This run uses the IHP SG13G2 PDK with a modified .lib file. The gates' delay, capacitance and power values were changed, so the results differ from those of the original IHP SG13G2. The other PDK files (.lef, .gds, wire RC) are unchanged.

--- config.mk ---
export PLATFORM = ihp-sg13g2
export DESIGN_NAME = apuf_eval_ctrl_flat
export DESIGN_NICKNAME = d
export VERILOG_FILES = /design/src/rtl/apuf_eval_ctrl_if.sv /design/src/rtl/apuf_eval_ctrl.sv /design/src/flat_wrapper.sv
export SDC_FILE = /design/constraint.sdc
export NUM_CORES = 1
export LEC_CHECK = 0
export ABC_AREA = 1
export BUFFER_PORTS_ARGS = -buffer_cell sg13g2_buf_2
export CORE_ASPECT_RATIO = 1.4
export CORE_UTILIZATION = 25
export DETAILED_ROUTE_END_ITERATION = 8
export GPL_TIMING_DRIVEN = 0
export HOLD_SLACK_MARGIN = 0.1
export LIB_FILES = /design/modified/sg13g2_stdcell_typ_1p20V_25C.lib
export SYNTH_ARGS = -nofsm -noshare
export SYNTH_HDL_FRONTEND = slang
export SYNTH_SLANG_ARGS = --single-unit
--- constraint.sdc ---
create_clock -name clk -period 2.3 [get_ports clk]
set_input_delay 0.345 -clock clk [delete_from_list [all_inputs] [get_ports clk]]
set_output_delay 0.345 -clock clk [all_outputs]
set_load 0.02 [all_outputs]
--- src/rtl/apuf_eval_ctrl_if.sv ---
// Challenge/response bundle between the host command layer, the evaluation
// sequencer and the arbiter PUF it drives.
interface apuf_eval_ctrl_if #(
  parameter int CHAL_W = 64,
  parameter int CNT_W  = 4
);
  logic [CHAL_W-1:0] chal_in;
  logic              chal_valid;
  logic              chal_ready;
  logic [CHAL_W-1:0] c;
  logic              tigSignal;
  logic              respReady;
  logic              respBit;
  logic              resp_valid;
  logic              resp_bit;
  logic [CNT_W-1:0]  ones_cnt;
  logic              timeout;

  // master: host plus APUF side; slave: the sequencer
  modport master (
    output chal_in, chal_valid, respReady, respBit,
    input  chal_ready, c, tigSignal, resp_valid, resp_bit, ones_cnt, timeout
  );
  modport slave (
    input  chal_in, chal_valid, respReady, respBit,
    output chal_ready, c, tigSignal, resp_valid, resp_bit, ones_cnt, timeout
  );
endinterface

--- src/rtl/apuf_eval_ctrl.sv ---
// Evaluation sequencer for one classic arbiter PUF: holds the challenge, fires the
// trigger NUM_EVAL times with settle/relax gaps and majority-votes the responses.
module apuf_eval_ctrl #(
  parameter int CHAL_W      = 64,
  parameter int NUM_EVAL    = 15,
  parameter int SETTLE_CYC  = 4,
  parameter int TIMEOUT_CYC = 255
) (
  input logic             clk,
  input logic             rst,
  apuf_eval_ctrl_if.slave bus
);
  localparam int CNT_W = $clog2(NUM_EVAL + 1);
  localparam int SET_W = $clog2(SETTLE_CYC) + 1;
  localparam int TO_W  = $clog2(TIMEOUT_CYC) + 1;

  typedef enum logic [2:0] {IDLE, SETTLE, FIRE, WAIT, RELAX, DONE} evalState_t;

  evalState_t        state;
  logic [CHAL_W-1:0] cReg;
  logic              tig;
  logic              respValid;
  logic              respBitReg;
  logic [CNT_W-1:0]  onesCnt;
  logic              timeoutReg;
  logic [CNT_W-1:0]  evalCnt;
  logic [SET_W-1:0]  settleCnt;
  logic [TO_W-1:0]   toCnt;

  // NUM_EVAL is odd, so a strict "more than half" never ties
  function automatic logic majority(input logic [CNT_W-1:0] ones);
    return ones > CNT_W'(NUM_EVAL / 2);
  endfunction

  always_ff @(posedge clk) begin
    if (rst) begin
      state      <= IDLE;
      cReg       <= '0;
      tig        <= 1'b0;
      respValid  <= 1'b0;
      respBitReg <= 1'b0;
      onesCnt    <= '0;
      timeoutReg <= 1'b0;
      evalCnt    <= '0;
      settleCnt  <= '0;
      toCnt      <= '0;
    end else begin
      respValid <= 1'b0;
      case (state)
        IDLE: begin
          if (bus.chal_valid) begin
            cReg       <= bus.chal_in;
            onesCnt    <= '0;
            timeoutReg <= 1'b0;
            respBitReg <= 1'b0;
            evalCnt    <= '0;
            settleCnt  <= '0;
            state      <= SETTLE;
          end
        end
        SETTLE: begin
          tig <= 1'b0;
          if (settleCnt == SET_W'(SETTLE_CYC - 1)) state <= FIRE;
          else settleCnt <= settleCnt + SET_W'(1);
        end
        FIRE: begin
          tig       <= 1'b1;
          toCnt     <= '0;
          settleCnt <= '0;
          state     <= WAIT;
        end
        // a response on the final timeout cycle takes priority over the abort
        WAIT: begin
          if (bus.respReady) begin
            onesCnt <= onesCnt + CNT_W'(bus.respBit);
            evalCnt <= evalCnt + CNT_W'(1);
            state   <= RELAX;
          end else if (toCnt == TO_W'(TIMEOUT_CYC - 1)) begin
            timeoutReg <= 1'b1;
            respBitReg <= 1'b0;
            respValid  <= 1'b1;
            state      <= DONE;
          end else begin
            toCnt <= toCnt + TO_W'(1);
          end
        end
        RELAX: begin
          tig <= 1'b0;
          if (!bus.respReady) begin
            if (evalCnt == CNT_W'(NUM_EVAL)) begin
              respBitReg <= majority(onesCnt);
              respValid  <= 1'b1;
              state      <= DONE;
            end else begin
              state <= SETTLE;
            end
          end
        end
        DONE: begin
          tig   <= 1'b0;
          state <= IDLE;
        end
        default: state <= IDLE;
      endcase
    end
  end

  assign bus.chal_ready = (state == IDLE);
  assign bus.c          = cReg;
  assign bus.tigSignal  = tig;
  assign bus.resp_valid = respValid;
  assign bus.resp_bit   = respBitReg;
  assign bus.ones_cnt   = onesCnt;
  assign bus.timeout    = timeoutReg;
endmodule

--- src/flat_wrapper.sv ---
// flat-port wrapper written by rule: the top's interface ports become plain ports
module apuf_eval_ctrl_flat 
#(
  parameter int CHAL_W      = 64,
  parameter int NUM_EVAL    = 15,
  parameter int SETTLE_CYC  = 4,
  parameter int TIMEOUT_CYC = 255
)
  (clk, rst, bus_chal_in, bus_chal_valid, bus_respReady, bus_respBit, bus_chal_ready, bus_c, bus_tigSignal, bus_resp_valid, bus_resp_bit, bus_ones_cnt, bus_timeout);
  apuf_eval_ctrl_if #(.CHAL_W(CHAL_W), .CNT_W(4)) bus_i ();
  input logic clk;
  input logic rst;
  input wire logic [$bits(bus_i.chal_in)-1:0] bus_chal_in;
  input wire logic [$bits(bus_i.chal_valid)-1:0] bus_chal_valid;
  input wire logic [$bits(bus_i.respReady)-1:0] bus_respReady;
  input wire logic [$bits(bus_i.respBit)-1:0] bus_respBit;
  output wire logic [$bits(bus_i.chal_ready)-1:0] bus_chal_ready;
  output wire logic [$bits(bus_i.c)-1:0] bus_c;
  output wire logic [$bits(bus_i.tigSignal)-1:0] bus_tigSignal;
  output wire logic [$bits(bus_i.resp_valid)-1:0] bus_resp_valid;
  output wire logic [$bits(bus_i.resp_bit)-1:0] bus_resp_bit;
  output wire logic [$bits(bus_i.ones_cnt)-1:0] bus_ones_cnt;
  output wire logic [$bits(bus_i.timeout)-1:0] bus_timeout;
  assign bus_i.chal_in = bus_chal_in;
  assign bus_i.chal_valid = bus_chal_valid;
  assign bus_i.respReady = bus_respReady;
  assign bus_i.respBit = bus_respBit;
  assign bus_chal_ready = bus_i.chal_ready;
  assign bus_c = bus_i.c;
  assign bus_tigSignal = bus_i.tigSignal;
  assign bus_resp_valid = bus_i.resp_valid;
  assign bus_resp_bit = bus_i.resp_bit;
  assign bus_ones_cnt = bus_i.ones_cnt;
  assign bus_timeout = bus_i.timeout;
  apuf_eval_ctrl #(.CHAL_W(CHAL_W), .NUM_EVAL(NUM_EVAL), .SETTLE_CYC(SETTLE_CYC), .TIMEOUT_CYC(TIMEOUT_CYC)) u_core (.clk(clk), .rst(rst), .bus(bus_i));
endmodule
--- ihp-sg13g2_excerpts/config.mk ---
# Some lines of ihp-sg13g2/config.mk
# The design's config.mk overrides what is set with ?=.
export DONT_USE_CELLS += \
sg13g2_lgcp_1 \
sg13g2_sighold \
sg13g2_slgcp_1 \
sg13g2_dfrbp_2
export IO_PLACER_V ?= Metal2
export IO_PLACER_H ?= Metal3
export MIN_ROUTING_LAYER    ?= Metal2
export MAX_ROUTING_LAYER    ?= Metal5
--- ihp-sg13g2_excerpts/tech.lef ---
# Some lines of ihp-sg13g2/lef/sg13g2_tech.lef
LAYER Metal2
  TYPE ROUTING ;
  DIRECTION VERTICAL ;
  PITCH 0.48 ;
  WIDTH 0.20 ;
END Metal2
LAYER Metal3
  TYPE ROUTING ;
  DIRECTION HORIZONTAL ;
  PITCH 0.42 ;
  WIDTH 0.20 ;
END Metal3
LAYER Metal4
  TYPE ROUTING ;
  DIRECTION VERTICAL ;
  PITCH 0.48 ;
  WIDTH 0.20 ;
END Metal4
LAYER Metal5
  TYPE ROUTING ;
  DIRECTION HORIZONTAL ;
  PITCH 0.42 ;
  WIDTH 0.20 ;
END Metal5
# Some lines of ihp-sg13g2/lef/sg13g2_stdcell.lef
SITE CoreSite
  CLASS CORE ;
  SIZE 0.48 BY 3.78 ;
END CoreSite
--- ihp-sg13g2_excerpts/setRC.tcl ---
# Some lines of ihp-sg13g2/setRC.tcl
# Resistance in kohm and capacitance in pF, per um of wire. Final timing uses extracted values instead.
set_layer_rc -layer Metal2 -resistance 2.53519E-03 -capacitance 1.69121E-04
set_layer_rc -layer Metal3 -resistance 1.54329E-03 -capacitance 1.82832E-04
set_layer_rc -layer Metal4 -resistance 6.31424E-04 -capacitance 1.66454E-04
set_layer_rc -layer Metal5 -resistance 6.84051E-04 -capacitance 8.57431E-05
set_wire_rc -signal -resistance 2.07259E-03 -capacitance 1.73072E-04
set_wire_rc -clock -resistance 2.48603E-03 -capacitance 1.44812E-04
--- ihp-sg13g2_excerpts/modified/cells.lib ---
/* modified .lib (not the original values) */
/* An excerpt, not the whole library; the values are the modified ones that the flow read. It holds,
   for a selection of cell families, the type with the most instances after synthesis (run 1). It
   also covers part of the worst setup path after layout (run 1). Some of that path's arcs have
   their delay table, with only the index points near the path's slews and loads. Where several
   tables fit an arc's edges, the slowest sets its delay; tables that set no delay on this path are
   left out. The other tables are samples, cut to their first index points. Everything else is left
   out. */
/* /design/modified/sg13g2_stdcell_typ_1p20V_25C.lib (modified) */
library (sg13g2_stdcell_typ_1p20V_25C) {
  delay_model : table_lookup;
  capacitive_load_unit (1,pf);
  leakage_power_unit : "1pW";
  time_unit : "1ns";
  voltage_unit : "1V";
  nom_voltage : 1.2;
  power_lut_template (POWER_7x7ds1) {
    variable_1 : input_transition_time;
    variable_2 : total_output_net_capacitance;
  }
  lu_table_template (TIMING_DELAY_7x7ds1) {
    variable_1 : input_net_transition;
    variable_2 : total_output_net_capacitance;
  }
  power_lut_template (passive_POWER_7x1ds1) {
    variable_1 : input_transition_time;
  }
  cell (sg13g2_a21oi_1) {
    area : 9.072;
    cell_leakage_power : 238.112;
    pin (Y) {
      direction : "output";
      function : "!((A1*A2)+B1)";
      timing () {
        related_pin : "B1";
        timing_sense : negative_unate;
        timing_type : combinational;
        when : "(A1 * !A2)";
        cell_rise (TIMING_DELAY_7x7ds1) {
          index_1 ("0.0966, 0.174");
          index_2 ("0.001, 0.0234");
          values ( \
            "0.108641, 0.323941", \
            "0.133855, 0.375019" \
          );
        }
      }
      internal_power () {
        related_pin : "B1";
        rise_power (POWER_7x7ds1) {
          index_1 ("0.0186, 0.0966, 0.174");
          index_2 ("0.001, 0.0234");
          values ( \
            "0.00297645, 0.00357032", \
            "0.00289756, 0.00324001", \
            "0.00310195, 0.00313841" \
          );
        }
      }
    }
    pin (A1) {
      direction : "input";
      capacitance : 0.00286322;
    }
    pin (A2) {
      direction : "input";
      capacitance : 0.00289702;
    }
    pin (B1) {
      direction : "input";
      capacitance : 0.00273438;
    }
  }
  cell (sg13g2_and3_1) {
    area : 12.7008;
    cell_leakage_power : 250.792;
    pin (X) {
      direction : "output";
      function : "(A*B*C)";
      timing () {
        related_pin : "A";
        timing_sense : positive_unate;
        timing_type : combinational;
        cell_rise (TIMING_DELAY_7x7ds1) {
          index_1 ("0.0186, 0.0966, 0.174");
          index_2 ("0.001, 0.0234");
          values ( \
            "0.104284, 0.191989", \
            "0.141172, 0.229469", \
            "0.168025, 0.258102" \
          );
        }
      }
    }
    pin (A) {
      direction : "input";
      capacitance : 0.00180036;
    }
    pin (B) {
      direction : "input";
      capacitance : 0.00178523;
    }
    pin (C) {
      direction : "input";
      capacitance : 0.00179096;
    }
  }
  cell (sg13g2_buf_2) {
    area : 9.072;
    cell_leakage_power : 277.764;
    pin (X) {
      direction : "output";
      function : "A";
      timing () {
        related_pin : "A";
        timing_sense : positive_unate;
        timing_type : combinational;
        cell_rise (TIMING_DELAY_7x7ds1) {
          index_1 ("0.0186, 0.0966, 0.174");
          index_2 ("0.001, 0.0468");
          values ( \
            "0.0852238, 0.191827", \
            "0.142133, 0.250379", \
            "0.178954, 0.289452" \
          );
        }
      }
    }
    pin (A) {
      direction : "input";
      capacitance : 0.00185967;
    }
  }
  cell (sg13g2_buf_4) {
    area : 14.5152;
    pin (X) {
      direction : "output";
      function : "A";
      timing () {
        related_pin : "A";
        timing_sense : positive_unate;
        timing_type : combinational;
        cell_rise (TIMING_DELAY_7x7ds1) {
          index_1 ("0.0186, 0.0966");
          index_2 ("0.001, 0.0936, 0.156");
          values ( \
            "0.107711, 0.222637, 0.289551", \
            "0.171094, 0.287818, 0.354383" \
          );
        }
      }
    }
    pin (A) {
      direction : "input";
      capacitance : 0.00262853;
    }
  }
  cell (sg13g2_dfrbpq_1) {
    area : 48.9888;
    cell_leakage_power : 857.667;
    pin (Q) {
      direction : "output";
      function : "IQ";
      timing () {
        related_pin : "CLK";
        timing_sense : non_unate;
        timing_type : rising_edge;
        cell_fall (TIMING_DELAY_7x7ds1) {
          index_1 ("0.0186, 0.0966");
          index_2 ("0.0234, 0.039");
          values ( \
            "0.30113, 0.350973", \
            "0.355468, 0.405508" \
          );
        }
      }
    }
    pin (CLK) {
      direction : "input";
      capacitance : 0.00304665;
      internal_power () {
        rise_power (passive_POWER_7x1ds1) {
          index_1 ("0.0186, 0.0966, 0.174");
          values ( \
            "0.0182272, 0.0175898, 0.0176334" \
          );
        }
      }
    }
    pin (D) {
      direction : "input";
      capacitance : 0.00156158;
    }
    pin (RESET_B) {
      direction : "input";
      capacitance : 0.00559533;
    }
    ff (IQ,IQN) {
      clear : "RESET_B'";
      clocked_on : "CLK";
      next_state : "D";
    }
  }
  cell (sg13g2_inv_1) {
    area : 5.4432;
    cell_leakage_power : 102.065;
    pin (Y) {
      direction : "output";
      function : "!(A)";
      timing () {
        related_pin : "A";
        timing_sense : negative_unate;
        timing_type : combinational;
        cell_rise (TIMING_DELAY_7x7ds1) {
          index_1 ("0.0186, 0.0966, 0.174");
          index_2 ("0.001, 0.0234");
          values ( \
            "0.0261172, 0.107819", \
            "0.0505884, 0.161771", \
            "0.0628133, 0.204508" \
          );
        }
      }
    }
    pin (A) {
      direction : "input";
      capacitance : 0.0029248;
    }
  }
  cell (sg13g2_nand2_1) {
    area : 7.2576;
    cell_leakage_power : 154.367;
    pin (Y) {
      direction : "output";
      function : "!(A*B)";
    }
    pin (A) {
      direction : "input";
      capacitance : 0.00317452;
    }
    pin (B) {
      direction : "input";
      capacitance : 0.00327593;
    }
  }
  cell (sg13g2_nand2_2) {
    area : 10.8864;
    pin (Y) {
      direction : "output";
      function : "!(A*B)";
      timing () {
        related_pin : "A";
        timing_sense : negative_unate;
        timing_type : combinational;
        cell_fall (TIMING_DELAY_7x7ds1) {
          index_1 ("0.0966, 0.174, 0.3294");
          index_2 ("0.001, 0.0468");
          values ( \
            "0.0900288, 0.314287", \
            "0.11185, 0.38081", \
            "0.141221, 0.485471" \
          );
        }
      }
    }
    pin (A) {
      direction : "input";
      capacitance : 0.00615078;
    }
    pin (B) {
      direction : "input";
      capacitance : 0.00628444;
    }
  }
  cell (sg13g2_nor2_1) {
    area : 7.2576;
    cell_leakage_power : 156.725;
    pin (Y) {
      direction : "output";
      function : "!(A+B)";
    }
    pin (A) {
      direction : "input";
      capacitance : 0.00231092;
    }
    pin (B) {
      direction : "input";
      capacitance : 0.00221849;
    }
  }
  cell (sg13g2_nor2_2) {
    area : 10.8864;
    pin (Y) {
      direction : "output";
      function : "!(A+B)";
      timing () {
        related_pin : "A";
        timing_sense : negative_unate;
        timing_type : combinational;
        cell_rise (TIMING_DELAY_7x7ds1) {
          index_1 ("0.0966, 0.174");
          index_2 ("0.001, 0.0234");
          values ( \
            "0.0865648, 0.188919", \
            "0.102935, 0.221807" \
          );
        }
      }
    }
    pin (A) {
      direction : "input";
      capacitance : 0.00441052;
    }
    pin (B) {
      direction : "input";
      capacitance : 0.00425928;
    }
  }
  cell (sg13g2_o21ai_1) {
    area : 9.072;
    cell_leakage_power : 189.96;
    pin (Y) {
      direction : "output";
      function : "!((A1+A2)*B1)";
      timing () {
        related_pin : "A2";
        timing_sense : negative_unate;
        timing_type : combinational;
        cell_fall (TIMING_DELAY_7x7ds1) {
          index_1 ("0.0186, 0.0966");
          index_2 ("0.001, 0.0234");
          values ( \
            "0.0522988, 0.177785", \
            "0.0832122, 0.224426" \
          );
        }
      }
      internal_power () {
        related_pin : "B1";
        rise_power (POWER_7x7ds1) {
          index_1 ("0.0186, 0.0966, 0.174");
          index_2 ("0.001, 0.0234, 0.039");
          values ( \
            "0.00310705, 0.00404926, 0.00403528", \
            "0.00282568, 0.00361624, 0.00368773", \
            "0.00309771, 0.00335084, 0.00360101" \
          );
        }
      }
    }
    pin (A1) {
      direction : "input";
      capacitance : 0.00266352;
    }
    pin (A2) {
      direction : "input";
      capacitance : 0.00263907;
    }
    pin (B1) {
      direction : "input";
      capacitance : 0.00253561;
    }
  }
  cell (sg13g2_tiehi) {
    area : 7.2576;
    cell_leakage_power : 85.9378;
    pin (L_HI) {
      direction : "output";
      function : "1";
    }
  }
  cell (sg13g2_xnor2_1) {
    area : 14.5152;
    cell_leakage_power : 334.999;
    pin (Y) {
      direction : "output";
      function : "!(A^B)";
      timing () {
        related_pin : "A";
        timing_sense : non_unate;
        timing_type : combinational;
        cell_rise (TIMING_DELAY_7x7ds1) {
          index_1 ("0.0186, 0.0966");
          index_2 ("0.001, 0.0234");
          values ( \
            "0.0756106, 0.259117", \
            "0.113894, 0.30383" \
          );
        }
      }
    }
    pin (A) {
      direction : "input";
      capacitance : 0.00449743;
    }
    pin (B) {
      direction : "input";
      capacitance : 0.00407065;
    }
  }
}
Results with the modified .lib:
==> Yosys cells after proc, flatten, opt, wreduce, memory -nomap -nowiden <==
Cells that the tools add are included.
Widths: inputs -> output; s select.
{ "op_classes": {"n_addsub": 4, "n_mul": 0, "n_eq_ne": 18, "n_lt_le_gt_ge": 1, "n_shift": 0, "mux": 33, "bitwise_logic": 0, "n_div": 0, "reduce_logical": 14} }
{ "ops": {"columns": ["cell", "n"], "rows": [
  ["$mux 3", 8],
  ["$mux 9", 2],
  ["$pmux 9 s2", 1],
  ["$pmux 4 s2", 2],
  ["$pmux 3 s5", 1],
  ["$mux 4", 3],
  ["$ne 2x2->1 const B", 6],
  ["$mux 1", 11],
  ["$add 9x1->9 const B", 1],
  ["$eq 3x2->1 const B", 3],
  ["$eq 9x8->1 const B", 1],
  ["$pmux 3 s3", 1],
  ["$reduce_and 3->1", 3],
  ["$reduce_and 4->1", 2],
  ["$eq 3x3->1 const B", 2],
  ["$ne 2x1->1 const B", 3],
  ["$pmux 1 s2", 3],
  ["$reduce_and 6->1", 1],
  ["$reduce_bool 2->1", 3],
  ["$reduce_bool 3->1", 2],
  ["$add 4x1->4", 1],
  ["$add 4x1->4 const B", 1],
  ["$eq 4x4->1 const B", 1],
  ["$gt 4x3->1 const B", 1],
  ["7 further kinds", 7]
]} }
{ "totals": {"mem_count": 0, "latch_bits": 0, "input_bits": 69, "rom_bits": 0, "output_inout_bits": 73, "ramBits": 0, "ff_bits": 91, "wordCells": 80} }

==> Longest topological paths before layout <==
Gate-level depths: netlist (run 1).
{ "depth": {"depth_word": 4, "ltp_mapped": 11, "ltp_nobuf": 11} }

==> Worst setup path before layout (run 1) <==
No wires, ideal clock.
{ "synth_timing": {"path_kind": "register -> register", "start": "reg u_core.state[0]", "end": "reg u_core.toCnt[7]", "setup_ns": 0.185, "path_stages_with_launch": 10, "n_path_buf": 1, "arrival_ns": 1.399, "required_ns": 2.115, "slack_ns": 0.716, "synth_period_minus_slack_ns": 1.584, "path_cell_list": "dfrbpq_1 inv_4 nor3_2 inv_4 nor2_2 nor2b_2 nor2_2 buf_8 o21ai_1 nor2b_1"} }
{ "synth_via": {"elab_chain_len": 3, "elab_cells_between_ends": 7, "cone_classes": "eq/ne: 4; mux: 1; reduce/logical: 2"} }
{ "synth_lines": {"columns": ["item", "line", "rtl"], "rows": [
  ["start: declaration", "apuf_eval_ctrl.sv:19", "evalState_t state;"],
  ["start signal: assignment", "apuf_eval_ctrl.sv:37", "state <= IDLE;"],
  ["start signal: assignment", "apuf_eval_ctrl.sv:58", "state <= SETTLE;"],
  ["start signal: assignment", "apuf_eval_ctrl.sv:63", "if (settleCnt == SET_W'(SETTLE_CYC - 1)) state <= FIRE;"],
  ["$eq 3x2->1", "apuf_eval_ctrl.sv:49", "case (state)"],
  ["$ne 2x2->1 (no line) / $reduce_bool 2->1 (equally long branches)", null, null],
  ["$reduce_and 3->1 (no line)", null, null],
  ["end signal: assignment", "apuf_eval_ctrl.sv:84", "toCnt <= toCnt + TO_W'(1);"],
  ["end: declaration", "apuf_eval_ctrl.sv:28", "logic [TO_W-1:0] toCnt;"]
]} }
Several ways; a longest one is shown, not always the timed one.
A chain may end at the register's enable or synchronous reset.

==> Worst setup path after layout (run 1) <==
{ "layout_timing": {"start": "reg u_core.state[0]", "end": "reg u_core.cReg[30], in the netlist u_core.bus.c[30]"} }
{ "layout_via": {"elab_chain_len": 2} }
{ "layout_lines": {"columns": ["item", "line", "rtl"], "rows": [
  ["$logic_not 3->1", "apuf_eval_ctrl.sv:49", null],
  ["$reduce_and 2->1 (no line)", null, null],
  ["end signal: assignment", "apuf_eval_ctrl.sv:52", "cReg <= bus.chal_in;"],
  ["end: declaration", "apuf_eval_ctrl.sv:20", "logic [CHAL_W-1:0] cReg;"]
]} }
Every way passes these cells.

==> The excerpt's cells in the synthesized netlist (run 1) <==
{ "synth_cells_by_type": {"columns": ["lib_cell", "n", "total_area_um2"], "rows": [
  ["inv_1", 95, 517.1],
  ["dfrbpq_1", 91, 4458.0],
  ["o21ai_1", 79, 716.7],
  ["a21oi_1", 74, 671.3],
  ["nor2_1", 46, 333.8],
  ["buf_2", 13, 117.9],
  ["nand2_1", 7, 50.8],
  ["nor2_2", 6, 65.3],
  ["xnor2_1", 2, 29.0],
  ["and3_1", 2, 25.4],
  ["tiehi", 1, 7.3],
  ["types not in the excerpt (10)", 56, 560.6],
  ["all cells", 472, 7553.3]
]} }

==> Worst setup path after layout (run 1), arc by arc <==
Extracted parasitics: loads include the wires, and delays are computed at the effective capacitance, not at the whole load.
{ "layout_launch": {"path_kind": "register -> register", "launch_clk_at_ns": 0.4120} }
{ "layout_path_arcs": {"columns": ["lib_cell", "pins", "edge_in_out", "wire_delay_in_ns", "in_slew_ns", "load_cap_pF", "arc_delay_ns", "out_arrival_ns"], "rows": [
  ["dfrbpq_1", "CLK->Q", "rise->fall", 0.0000, 0.0470, 0.0298, 0.3412, 0.7533],
  ["nor2_2", "A->Y", "fall->rise", 0.0002, 0.1396, 0.0189, 0.1848, 0.9382],
  ["nand2_2", "A->Y", "rise->fall", 0.0002, 0.1441, 0.0134, 0.1712, 1.1097],
  ["nor2_2", "A->Y", "fall->rise", 0.0002, 0.1280, 0.0176, 0.1739, 1.2837],
  ["buf_8", "A->X", "rise->rise", 0.0003, 0.1332, 0.0212, 0.1723, 1.4564],
  ["buf_4", "A->X", "rise->rise", 0.0001, 0.0442, 0.0470, 0.1850, 1.6415],
  ["buf_2", "A->X", "rise->rise", 0.0025, 0.0942, 0.0175, 0.1793, 1.8232],
  ["buf_4", "A->X", "rise->rise", 0.0001, 0.0728, 0.0468, 0.2086, 2.0319],
  ["o21ai_1", "A2->Y", "rise->fall", 0.0005, 0.0949, 0.0064, 0.1165, 2.1488],
  ["a21oi_1", "B1->Y", "fall->rise", 0.0001, 0.1125, 0.0029, 0.1329, 2.2818]
]} }
{ "layout_path_end": {"arrival_ns": 2.2818, "required_ns": 2.5146, "slack_ns": 0.2328} }

Results with the modified .lib:
==> results.json, run 1 <==
{
  "status": "finished, violations left",
  "violations": "max-fanout violations",
  "first_global_vias": 3751,
  "hold_path.class": "in -> reg",
  "grt_pass1_wl_mm": 26.39,
  "crit_required_ns": 2.51,
  "synth_area_um2": 7553,
  "wl_metal4_um": 195,
  "slowest_delay_ns": 0.34,
  "final_cell_count_no_fill": 754,
  "dp_cells": 726,
  "total_power_mw": 6.536,
  "crit_chain": "nor2_2 -> nand2_2 -> nor2_2 -> buf_8 -> buf_4 -> buf_2 -> buf_4 -> o21ai_1 -> a21oi_1",
  "clk_latency_ns": 0.41,
  "via_per_inst": 4.897,
  "first_pass_iters": 4,
  "yosysMostFrequentCell": "inv_1",
  "ant_nets": 0,
  "synth.largest_area_cell": "dfrbpq_1",
  "wirelength_mm": 17.55,
  "die-area_um2": 43780,
  "hold_violations": 0,
  "drive_gt1_share_pct": 26.53,
  "wl_metal3_mm": 7.289,
  "cts_tree": "built",
  "start_util_pct": 25.28,
  "path_max_fanout": 8,
  "cpLargestDelayFamily": "buffers and inverters",
  "fmax_ghz": 0.4837,
  "crit_arrival_ns": 2.28,
  "cts_buffer_depth": 2,
  "synthTopCellsByArea": "dfrbpq_1, o21ai_1, a21oi_1, inv_1, nor2_1",
  "totalNegativeSetupSlack_ns": 0,
  "area_delta_synth_final_pct": 39.42,
  "avgSynthCellArea_um2": 16.00,
  "drt-initial-drc-count": 154,
  "synth_cell_type_count": 21,
  "yosysWarnings": 1,
  "die_y_um": 240.7,
  "pwr_density_cell_nw_per_um2": 620.6,
  "synthTopCellsByCount": "inv_1, dfrbpq_1, o21ai_1",
  "synth_seq_cells": 91,
  "io_buffers": 141,
  "setup_violations": 0,
  "dpl.hpwl_mm": 14.29,
  "wl_metal2_mm": 10.06,
  "tightest_slew_ns": 0.3964,
  "ir_worst_vdd_v": 0.006791,
  "crit_type": "reg -> reg",
  "finalClockSkew_ns": 0.003751,
  "maxUsedRoutingLayer": "Metal4",
  "drv_fanout": 1,
  "drv_slew": 0,
  "antenna_found_initial": 0,
  "slew_headroom_pct": 84.19,
  "vias": 3692,
  "cts_buffers": 17,
  "routabilityCongestion": 0.5581,
  "max_cap_violations": 0,
  "grtUsageTotal_pct": 5.527,
  "grt_overflow_total": 0,
  "core_area_um2": 29880,
  "tap_cells": 0,
  "num_rows": 54,
  "cts_sinks": 91,
  "start_kind": "register",
  "end_kind": "register",
  "yosysSeqAreaShare_pct": 59.02,
  "whs_ns": 0.1675,
  "syn_inst": 472,
  "htreeDepth": 4,
  "drc_errors": 0,
  "placed_area_um2": 9653,
  "antenna_cells": 0,
  "p_leak_nw": 1886,
  "die_w_um": 181.9,
  "yosysTopAreaCellShare_pct": 59.02,
  "cts-root-buf": "buf_8",
  "io_pins": 142,
  "period_share_pct": 89.88,
  "clk_pin_slew_ns": 0.05,
  "fin_nets": 820,
  "crit_buf_inv": 4,
  "wl_per_cell_um": 23.27,
  "grt_max_degree": 17,
  "synth_ff_type": "dfrbpq_1",
  "design_area_um2": 10530,
  "cp_slowest_cell": "dfrbpq_1",
  "period_needed_ns": 2.067
}
## routing by layer
metal / up-vias / global-route usage, %
Metal1: 2057 / -
Metal2: 1608 / 14.45
Metal3: 27 / 8.344
Metal4: 0 / 0
Metal5: - / 0
## metrics by stage
stage / util, % / setup WS [ns]
global placement: 31.74 / 0.2971
floorplan: - / 0.7161
global route: 35.24 / -0.006425
finish: 35.24 / 0.2328
CTS: 34.95 / 0.001178
detailed placement: 32.30 / -0.2920
## state kept, by name (all words and copies together), names as in the netlist
| register | cells |
|---|---|
| u_core.bus.c | 64 |
| u_core.bus.ones_cnt | 4 |
| u_core.bus.resp_bit | 1 |
| u_core.bus.resp_valid | 1 |
| u_core.bus.tigSignal | 1 |
| u_core.bus.timeout | 1 |
| u_core.evalCnt | 4 |
| u_core.settleCnt | 3 |
| u_core.state | 3 |
| u_core.toCnt | 9 |
## cell usage in the layout, fill, tap and decap left out, types with 2 or more instances in the layout
| cell | n |
|---|---|
| nor2b_1 | 9 |
| nor2_1 | 46 |
| buf_1 | 28 |
| inv_1 | 100 |
| o21ai_1 | 79 |
| tiehi | 91 |
| buf_2 | 159 |
| nor2b_2 | 3 |
| and3_1 | 2 |
| buf_4 | 4 |
| nor2_2 | 6 |
| a21oi_1 | 74 |
| buf_16 | 16 |
| nor3_1 | 23 |
| nor3_2 | 5 |
| xnor2_1 | 2 |
| buf_8 | 3 |
| dfrbpq_1 | 91 |
| nand2_1 | 6 |
| inv_4 | 3 |
## area by class of cell
| type | count | area [um^2] |
|---|---|---|
| Buffer | 23 | 221.4 |
| Clock buffer | 17 | 749.3 |
| Clock inverter | 5 | 27.22 |
| Fill cell | 1978 | 19350 |
| Inverter | 98 | 549.8 |
| Multi-Input combinational cell | 259 | 2335 |
| Sequential cell | 91 | 4458 |
| Tie cell | 91 | 660.4 |
| Timing Repair Buffer | 170 | 1530 |
## cells by family after synthesis
group | count (synthesis) | synth area share [%]
AO/OA/AOI/OAI | 153 | 18.38
buffers and inverters | 121 | 10.02
AND/OR/NAND/NOR | 104 | 12.11
flip-flops | 91 | 59.02
XOR/XNOR | 2 | 0.3843
other | 1 | 0.09608
## report_power, final
group	internal, mW	switching, mW
clock network	1.46	0.466
registers	3.87	0.0499
logic	0.331	0.359
## final timing paths
kind / startpoint / to / slack (ns) / cells after the start
setup / recovery: u_core.state[0] / u_core.bus.c[30] / 0.23 / 9
hold / removal: bus_respReady / u_core.bus.resp_valid / 0.17 / 2
setup reg to reg: u_core.state[0] / u_core.bus.c[30] / 0.23 / 9
hold reg to reg: u_core.settleCnt[2] / u_core.settleCnt[2] / 0.41 / 2
## timing repair
| action | in CTS | in global routing |
|---|---|---|
| gates resized for setup | 7 | 10 |
| setup buffers | 0 | 6 |
| endpoints found under the hold margin | 0 | 0 |
| hold buffers | 0 | 0 |
| pin swaps | 0 | 3 |
| endpoints found under the setup margin | 52 | 58 |
(Power assumes the default switching activity.)
==> run 2, diff against run 1 <==
--- a/config.mk
+++ b/config.mk
@@ -5,7 +5,6 @@
 export SDC_FILE = /design/constraint.sdc
 export NUM_CORES = 1
 export LEC_CHECK = 0
-export ABC_AREA = 1
 export BUFFER_PORTS_ARGS = -buffer_cell sg13g2_buf_2
 export CORE_ASPECT_RATIO = 1.4
 export CORE_UTILIZATION = 25
@@ -13,6 +12,7 @@
 export GPL_TIMING_DRIVEN = 0
 export HOLD_SLACK_MARGIN = 0.1
 export LIB_FILES = /design/modified/sg13g2_stdcell_typ_1p20V_25C.lib
+export PLACE_DENSITY = 0.52
 export SYNTH_ARGS = -nofsm -noshare
 export SYNTH_HDL_FRONTEND = slang
 export SYNTH_SLANG_ARGS = --single-unit
Results with the modified .lib:
==> run 2 against run 1 <==
Net effect: the run still ends with max-fanout violations unresolved; combinational power shrank 30%; worst hold slack gained 0.045 ns; clock power is essentially flat; setup slack gained 0.0048 ns; register-to-register slack is essentially flat; non-clock buffer count grew 7; global-route usage grew 0.34 points; die area grew 1.4%; critical path type unchanged; largest power group unchanged.
==> results.json, run 2 <==
{
  "area_delta_synth_final_pct": 38.21,
  "status": "finished, violations left",
  "largest_reg_flops": 64,
  "die_w_um": 183.1,
  "place_ws_ns": -0.2125,
  "max_cap_violations": 0,
  "fmax_ghz": 0.4849,
  "ir_worst_vdd_v": 0.01013,
  "yosysTopAreaCellShare_pct": 58.06,
  "final_common_cell": "buf_2",
  "r2r-start": "u_core.state[1]",
  "synthTopCellsByArea": "dfrbpq_1, nand2_1, a21oi_1, nor2_1, buf_2",
  "synth_ff_type": "dfrbpq_1",
  "cts_sinks": 91,
  "routabilityCongestion": 0.5704,
  "start_util_pct": 25.44,
  "wl_per_cell_um": 25.22,
  "crit_type": "reg -> reg",
  "crit_arrival_ns": 2.28,
  "utilization_pct": 35.17,
  "vias": 3783,
  "use_metal4_pct": 0,
  "first_global_vias": 4037,
  "crit_required_ns": 2.51,
  "cts_tree": "built",
  "p_leak_nw": 1897,
  "dpl.hpwl_mm": 15.18,
  "cts_buffer_depth": 2,
  "core_area_um2": 30180,
  "num_rows": 54,
  "antenna_cells": 0,
  "start_kind": "register",
  "fin_ws_ns": 0.2376,
  "synth_area_um2": 7679,
  "fin_nets": 810,
  "violations": "max-fanout violations",
  "yosysSeqAreaShare_pct": 58.06,
  "startpoint": "u_core.state[1]",
  "grt_overflow_total": 0,
  "metal3_usage_pct": 9.195,
  "wirelength_mm": 18.77,
  "layout_common_cells": "buf_2, nand2_1, dfrbpq_1, tiehi, a21oi_1",
  "synthTopCellsByCount": "nand2_1, dfrbpq_1, a21oi_1",
  "drc_errors": 0,
  "yosysWarnings": 1,
  "avgSynthCellArea_um2": 16.58,
  "drv_fanout": 1,
  "finalClockSkew_ns": 0.003481,
  "pwr_density_cell_nw_per_um2": 579.8,
  "period_needed_ns": 2.062,
  "first_pass_iters": 4,
  "via_per_inst": 5.085,
  "synth.largest_area_cell": "dfrbpq_1",
  "use_metal2_pct": 14.89,
  "io_buffers": 140,
  "clk_latency_ns": 0.42,
  "ant_nets": 0,
  "grt_max_degree": 17,
  "cts-root-buf": "buf_8",
  "clk_pin_slew_ns": 0.05,
  "hold_buffers": 0,
  "grtUsageTotal_pct": 5.870,
  "path_max_fanout": 8,
  "antenna_found_initial": 0,
  "die-area_um2": 44380,
  "setup_violations": 0,
  "rsz0062_at_grt": "false",
  "tap_cells": 0,
  "slew_headroom_pct": 75.84,
  "period_share_pct": 89.67,
  "yosysMostFrequentCell": "nand2_1",
  "synth_cell_type_count": 29,
  "htreeDepth": 4,
  "cts_buffers": 17,
  "die_y_um": 242.4,
  "top_usage_layer": "Metal2",
  "whs_ns": 0.2128,
  "drv_slew": 0,
  "drive_gt1_share_pct": 25.40,
  "hp-start": "bus_chal_in[38]",
  "syn_inst": 463,
  "hold_violations": 0,
  "tightest_slew_ns": 0.6057,
  "end_kind": "register",
  "hold_path.class": "in -> reg",
  "synth_seq_cells": 91,
  "grt_pass1_wl_mm": 28.12,
  "io_pins": 142,
  "drt-initial-drc-count": 171
}
-- run 2: cell types whose count changed after synthesis, moves of 13 or more --
cell | previous run | this run
inv_1 | 95 | 13
nand2_1 | 7 | 139
nor2_1 | 46 | 18
nor3_1 | 23 | 10
o21ai_1 | 79 | 12
-- run 2: worst paths after layout --
kind	slack, ns	endpoint	cells past startpoint
worst min register to register	0.40	u_core.settleCnt[2]	2
worst max-delay path	0.24	u_core.toCnt[8]	7
worst min-delay path	0.21	u_core.bus.c[38]	3
worst max register to register	0.24	u_core.toCnt[8]	7
-- run 2: stage by stage --
stage	total power, mW	cells	area [um^2]	setup TNS [ns]
floorplan	4.039	553	8332	0
global placement	4.242	693	9602	0
detailed placement	4.270	720	9798	-7.211
CTS	6.192	744	10590	0
global route	6.313	744	10610	0
finish	6.153	744	10610	0
-- run 2: power by group --
| part | total [mW] | internal (mW) | switching (mW) |
|---|---|---|---|
| sequential | 3.74 | 3.71 | 0.0284 |
| combinational | 0.484 | 0.226 | 0.258 |
| clock | 1.93 | 1.46 | 0.465 |
| total | 6.15 | 5.40 | 0.752 |
-- run 2: cell families after synthesis --
logic type      after synthesis  synth area share, %
xor+xnor                      5               0.9452
simple gates                219                23.23
flops                        91                58.06
mux                           4               0.9452
compound gates               99                11.95
other cells                   1              0.09452
buf+inv                      44                4.773
-- run 2: cell type report --
| type | instances | area [um^2] |
|---|---|---|
| clock buffer | 17 | 749.3 |
| multi-input combinational | 327 | 2847 |
| inverter | 13 | 70.76 |
| fill | 2025 | 19560 |
| sequential | 91 | 4458 |
| clock inverter | 5 | 27.22 |
| buffer | 31 | 295.7 |
| timing repair buffer | 169 | 1504 |
| tie | 91 | 660.4 |
-- run 2: per-layer routing --
layer	share of wire (%)	wire length, um	up-vias
Metal1	-	-	2080
Metal2	56	10580	1679
Metal3	43	8046	24
Metal4	0.72	135	0
Metal5	0	0	-
-- run 2: critical path, cell delays in order (launching register included) --
cell and delay, ns:
dfrbpq_1 0.27, buf_8 0.13, buf_8 0.11, buf_1 0.24
nand3b_1 0.32, nor4_1 0.37, nand3b_1 0.29, a21oi_1 0.14
-- run 2: repair_timing --
| action | CTS | global route |
|---|---|---|
| setup endpoints to repair | 51 | 48 |
| resized for setup | 3 | 10 |
| pin swaps | 2 | 0 |
| gates cloned | 0 | 0 |
| setup buffers | 2 | 0 |
==> run 3, diff against run 2 <==
--- a/config.mk
+++ b/config.mk
@@ -5,9 +5,11 @@
 export SDC_FILE = /design/constraint.sdc
 export NUM_CORES = 1
 export LEC_CHECK = 0
+export ABC_AREA = 1
 export BUFFER_PORTS_ARGS = -buffer_cell sg13g2_buf_2
 export CORE_ASPECT_RATIO = 1.4
 export CORE_UTILIZATION = 25
+export CTS_BUF_LIST = sg13g2_buf_4 sg13g2_buf_8 sg13g2_buf_16
 export DETAILED_ROUTE_END_ITERATION = 8
 export GPL_TIMING_DRIVEN = 0
 export HOLD_SLACK_MARGIN = 0.1
Results with the modified .lib:
==> run 3 against run 2 <==
Net effect: the flow still finishes with violations (max-fanout violations); design area is 0.89% lower; clock skew is 0.0034 ns higher; critical endpoint is now u_core.toCnt[7]; largest power group unchanged; critical path depth rose by 3; wire length fell by 5.6%; fmax down 1.4%; final cell count up 1.3%; register-to-register slack got worse by 0.03 ns.
==> results.json, run 3 (synthesis gave the netlist of run 1 again) <==
{
  "drv_slew": 0,
  "final_common_cell": "buf_2",
  "nFillCells": 2030,
  "htreeDepth": 4,
  "io_buffers": 141,
  "ir_worst_vdd_v": 0.003590,
  "slew_headroom_pct": 85.23,
  "p_comb_share_pct": 10.5,
  "netSwitchingPower_uw": 875.6,
  "antenna_cells": 0,
  "end_kind": "register",
  "placed_area_um2": 9653,
  "core_area_um2": 29880,
  "max_cap_violations": 0,
  "utilization_pct": 35.20,
  "wirelength_mm": 17.72,
  "start_kind": "register",
  "largest_reg_flops": 64,
  "grtUsageTotal_pct": 5.637,
  "status": "finished, violations left",
  "die_y_um": 240.7,
  "fin_nets": 820,
  "startpoint": "u_core.state[0]",
  "r2r-start": "u_core.state[0]",
  "layout_common_cells": "buf_2, inv_1, tiehi",
  "die-area_um2": 43780,
  "num_rows": 54,
  "start_util_pct": 25.28,
  "dp_cells": 726,
  "first_pass_iters": 4,
  "hp-start": "bus_respReady",
  "tap_cells": 0,
  "first_global_vias": 3843,
  "crit_arrival_ns": 2.33,
  "drt-initial-drc-count": 161,
  "drc_errors": 0,
  "setup_violations": 0,
  "grt_pass1_wl_mm": 26.75,
  "cts_tree": "built",
  "ant_nets": 0,
  "crit_type": "reg -> reg",
  "path_max_fanout": 8,
  "cts_sinks": 91,
  "antenna_found_initial": 0,
  "routabilityCongestion": 0.5768,
  "final_cell_count_no_fill": 754,
  "clk_pin_slew_ns": 0.05,
  "wl_per_cell_um": 23.51,
  "grt_overflow_total": 0,
  "via_per_inst": 4.813,
  "period_needed_ns": 2.092,
  "violations": "max-fanout violations",
  "seq_power_share_pct": 59.9,
  "clk_latency_ns": 0.42,
  "io_pins": 142,
  "pwr_density_cell_nw_per_um2": 621.3,
  "vias": 3629,
  "hold_path.class": "in -> reg",
  "swShare_pct": 13.40,
  "p_leak_nw": 1872,
  "rsz0062_at_grt": "false",
  "cts-root-buf": "buf_8",
  "die_w_um": 181.9,
  "period_share_pct": 90.98,
  "power.internal_mw": 5.658,
  "area_delta_synth_final_pct": 39.25,
  "drive_gt1_share_pct": 26.79,
  "pwr-share-clk_pct": 29.6,
  "drv_fanout": 1,
  "hold_buffers": 0,
  "grt_max_degree": 17,
  "fmax_ghz": 0.4779,
  "design_area_um2": 10520,
  "hold_violations": 0,
  "crit_required_ns": 2.54,
  "finalClockSkew_ns": 0.006885,
  "dpl.hpwl_mm": 14.41,
  "tightest_slew_ns": 0.3703,
  "cts_buffers": 17,
  "cts_buffer_depth": 2
}
## run 3: cell count changes in the layout (fill, tap and decap cells not counted), moves of 13 or more
cell,previous run,this run
nor2_1,18,46
nor3_1,10,23
o21ai_1,12,79
nand2_1,139,6
inv_1,18,100
## run 3: per-layer routing
layer | GRT usage (%) | wire [um] | up-vias
Metal5 | 0 | 0 | -
Metal4 | 0 | 84 | 0
Metal3 | 9.020 | 7759 | 18
Metal2 | 14.07 | 9880 | 1553
Metal1 | - | - | 2058
## run 3: final timing paths
kind	to	slack, ns	depth (start not counted)
min reg2reg	u_core.settleCnt[2]	0.40	2
min	u_core.bus.resp_valid	0.17	2
max reg2reg	u_core.toCnt[7]	0.21	10
max	u_core.toCnt[7]	0.21	10
## run 3: final cells by class
class	count	area, um^2	area share (%)
multi-input cells	259	2335	22.20
flip-flops and latches	91	4460	42.40
clock inverters	5	27.22	0.2588
tie cells	91	660.4	6.279
repair buffers	170	1515	14.40
inverters	98	549.8	5.227
clock buffers	17	749.3	7.124
plain buffers	23	221.4	2.105
## run 3: critical path, cell delays in order (launching register included)
cell	delay [ns]
dfrbpq_1	0.35
inv_4	0.06
nor3_2	0.21
inv_4	0.12
nor2_2	0.09
nor2b_2	0.23
nor2_2	0.12
buf_8	0.17
buf_1	0.21
o21ai_1	0.16
nor2b_1	0.17
## run 3: what timing repair did
action                                  CTS  global route
setup buffers                             1             5
endpoints found under the setup margin   51            52
cloned                                    0             0
resized for setup                        10             5
pin swaps                                 1             2
## run 3: through the flow
stage | worst slack [ns] | power, mW | setup TNS, ns | hold WS (ns)
after floorplan | 0.7161 | 4.317 | 0 | 0.3671
after global placement | 0.1415 | 4.609 | 0 | 0.3823
after detailed placement | -0.3470 | 4.637 | -14.09 | 0.3885
after CTS | 0.01407 | 6.584 | 0 | 0.1407
after global routing | 0.004276 | 6.737 | 0 | 0.1094
final | 0.2075 | 6.535 | 0 | 0.1662
## run 3: power groups by stage
stage               Sequential [mW]  Clock (mW)  Combinational, mW
finish                         3.92        1.94              0.684
global route                   3.93        2.06              0.752
floorplan                      4.05           0              0.271
global placement               3.96           0              0.646
detailed placement             3.97           0              0.670
CTS                            3.91        1.99              0.683
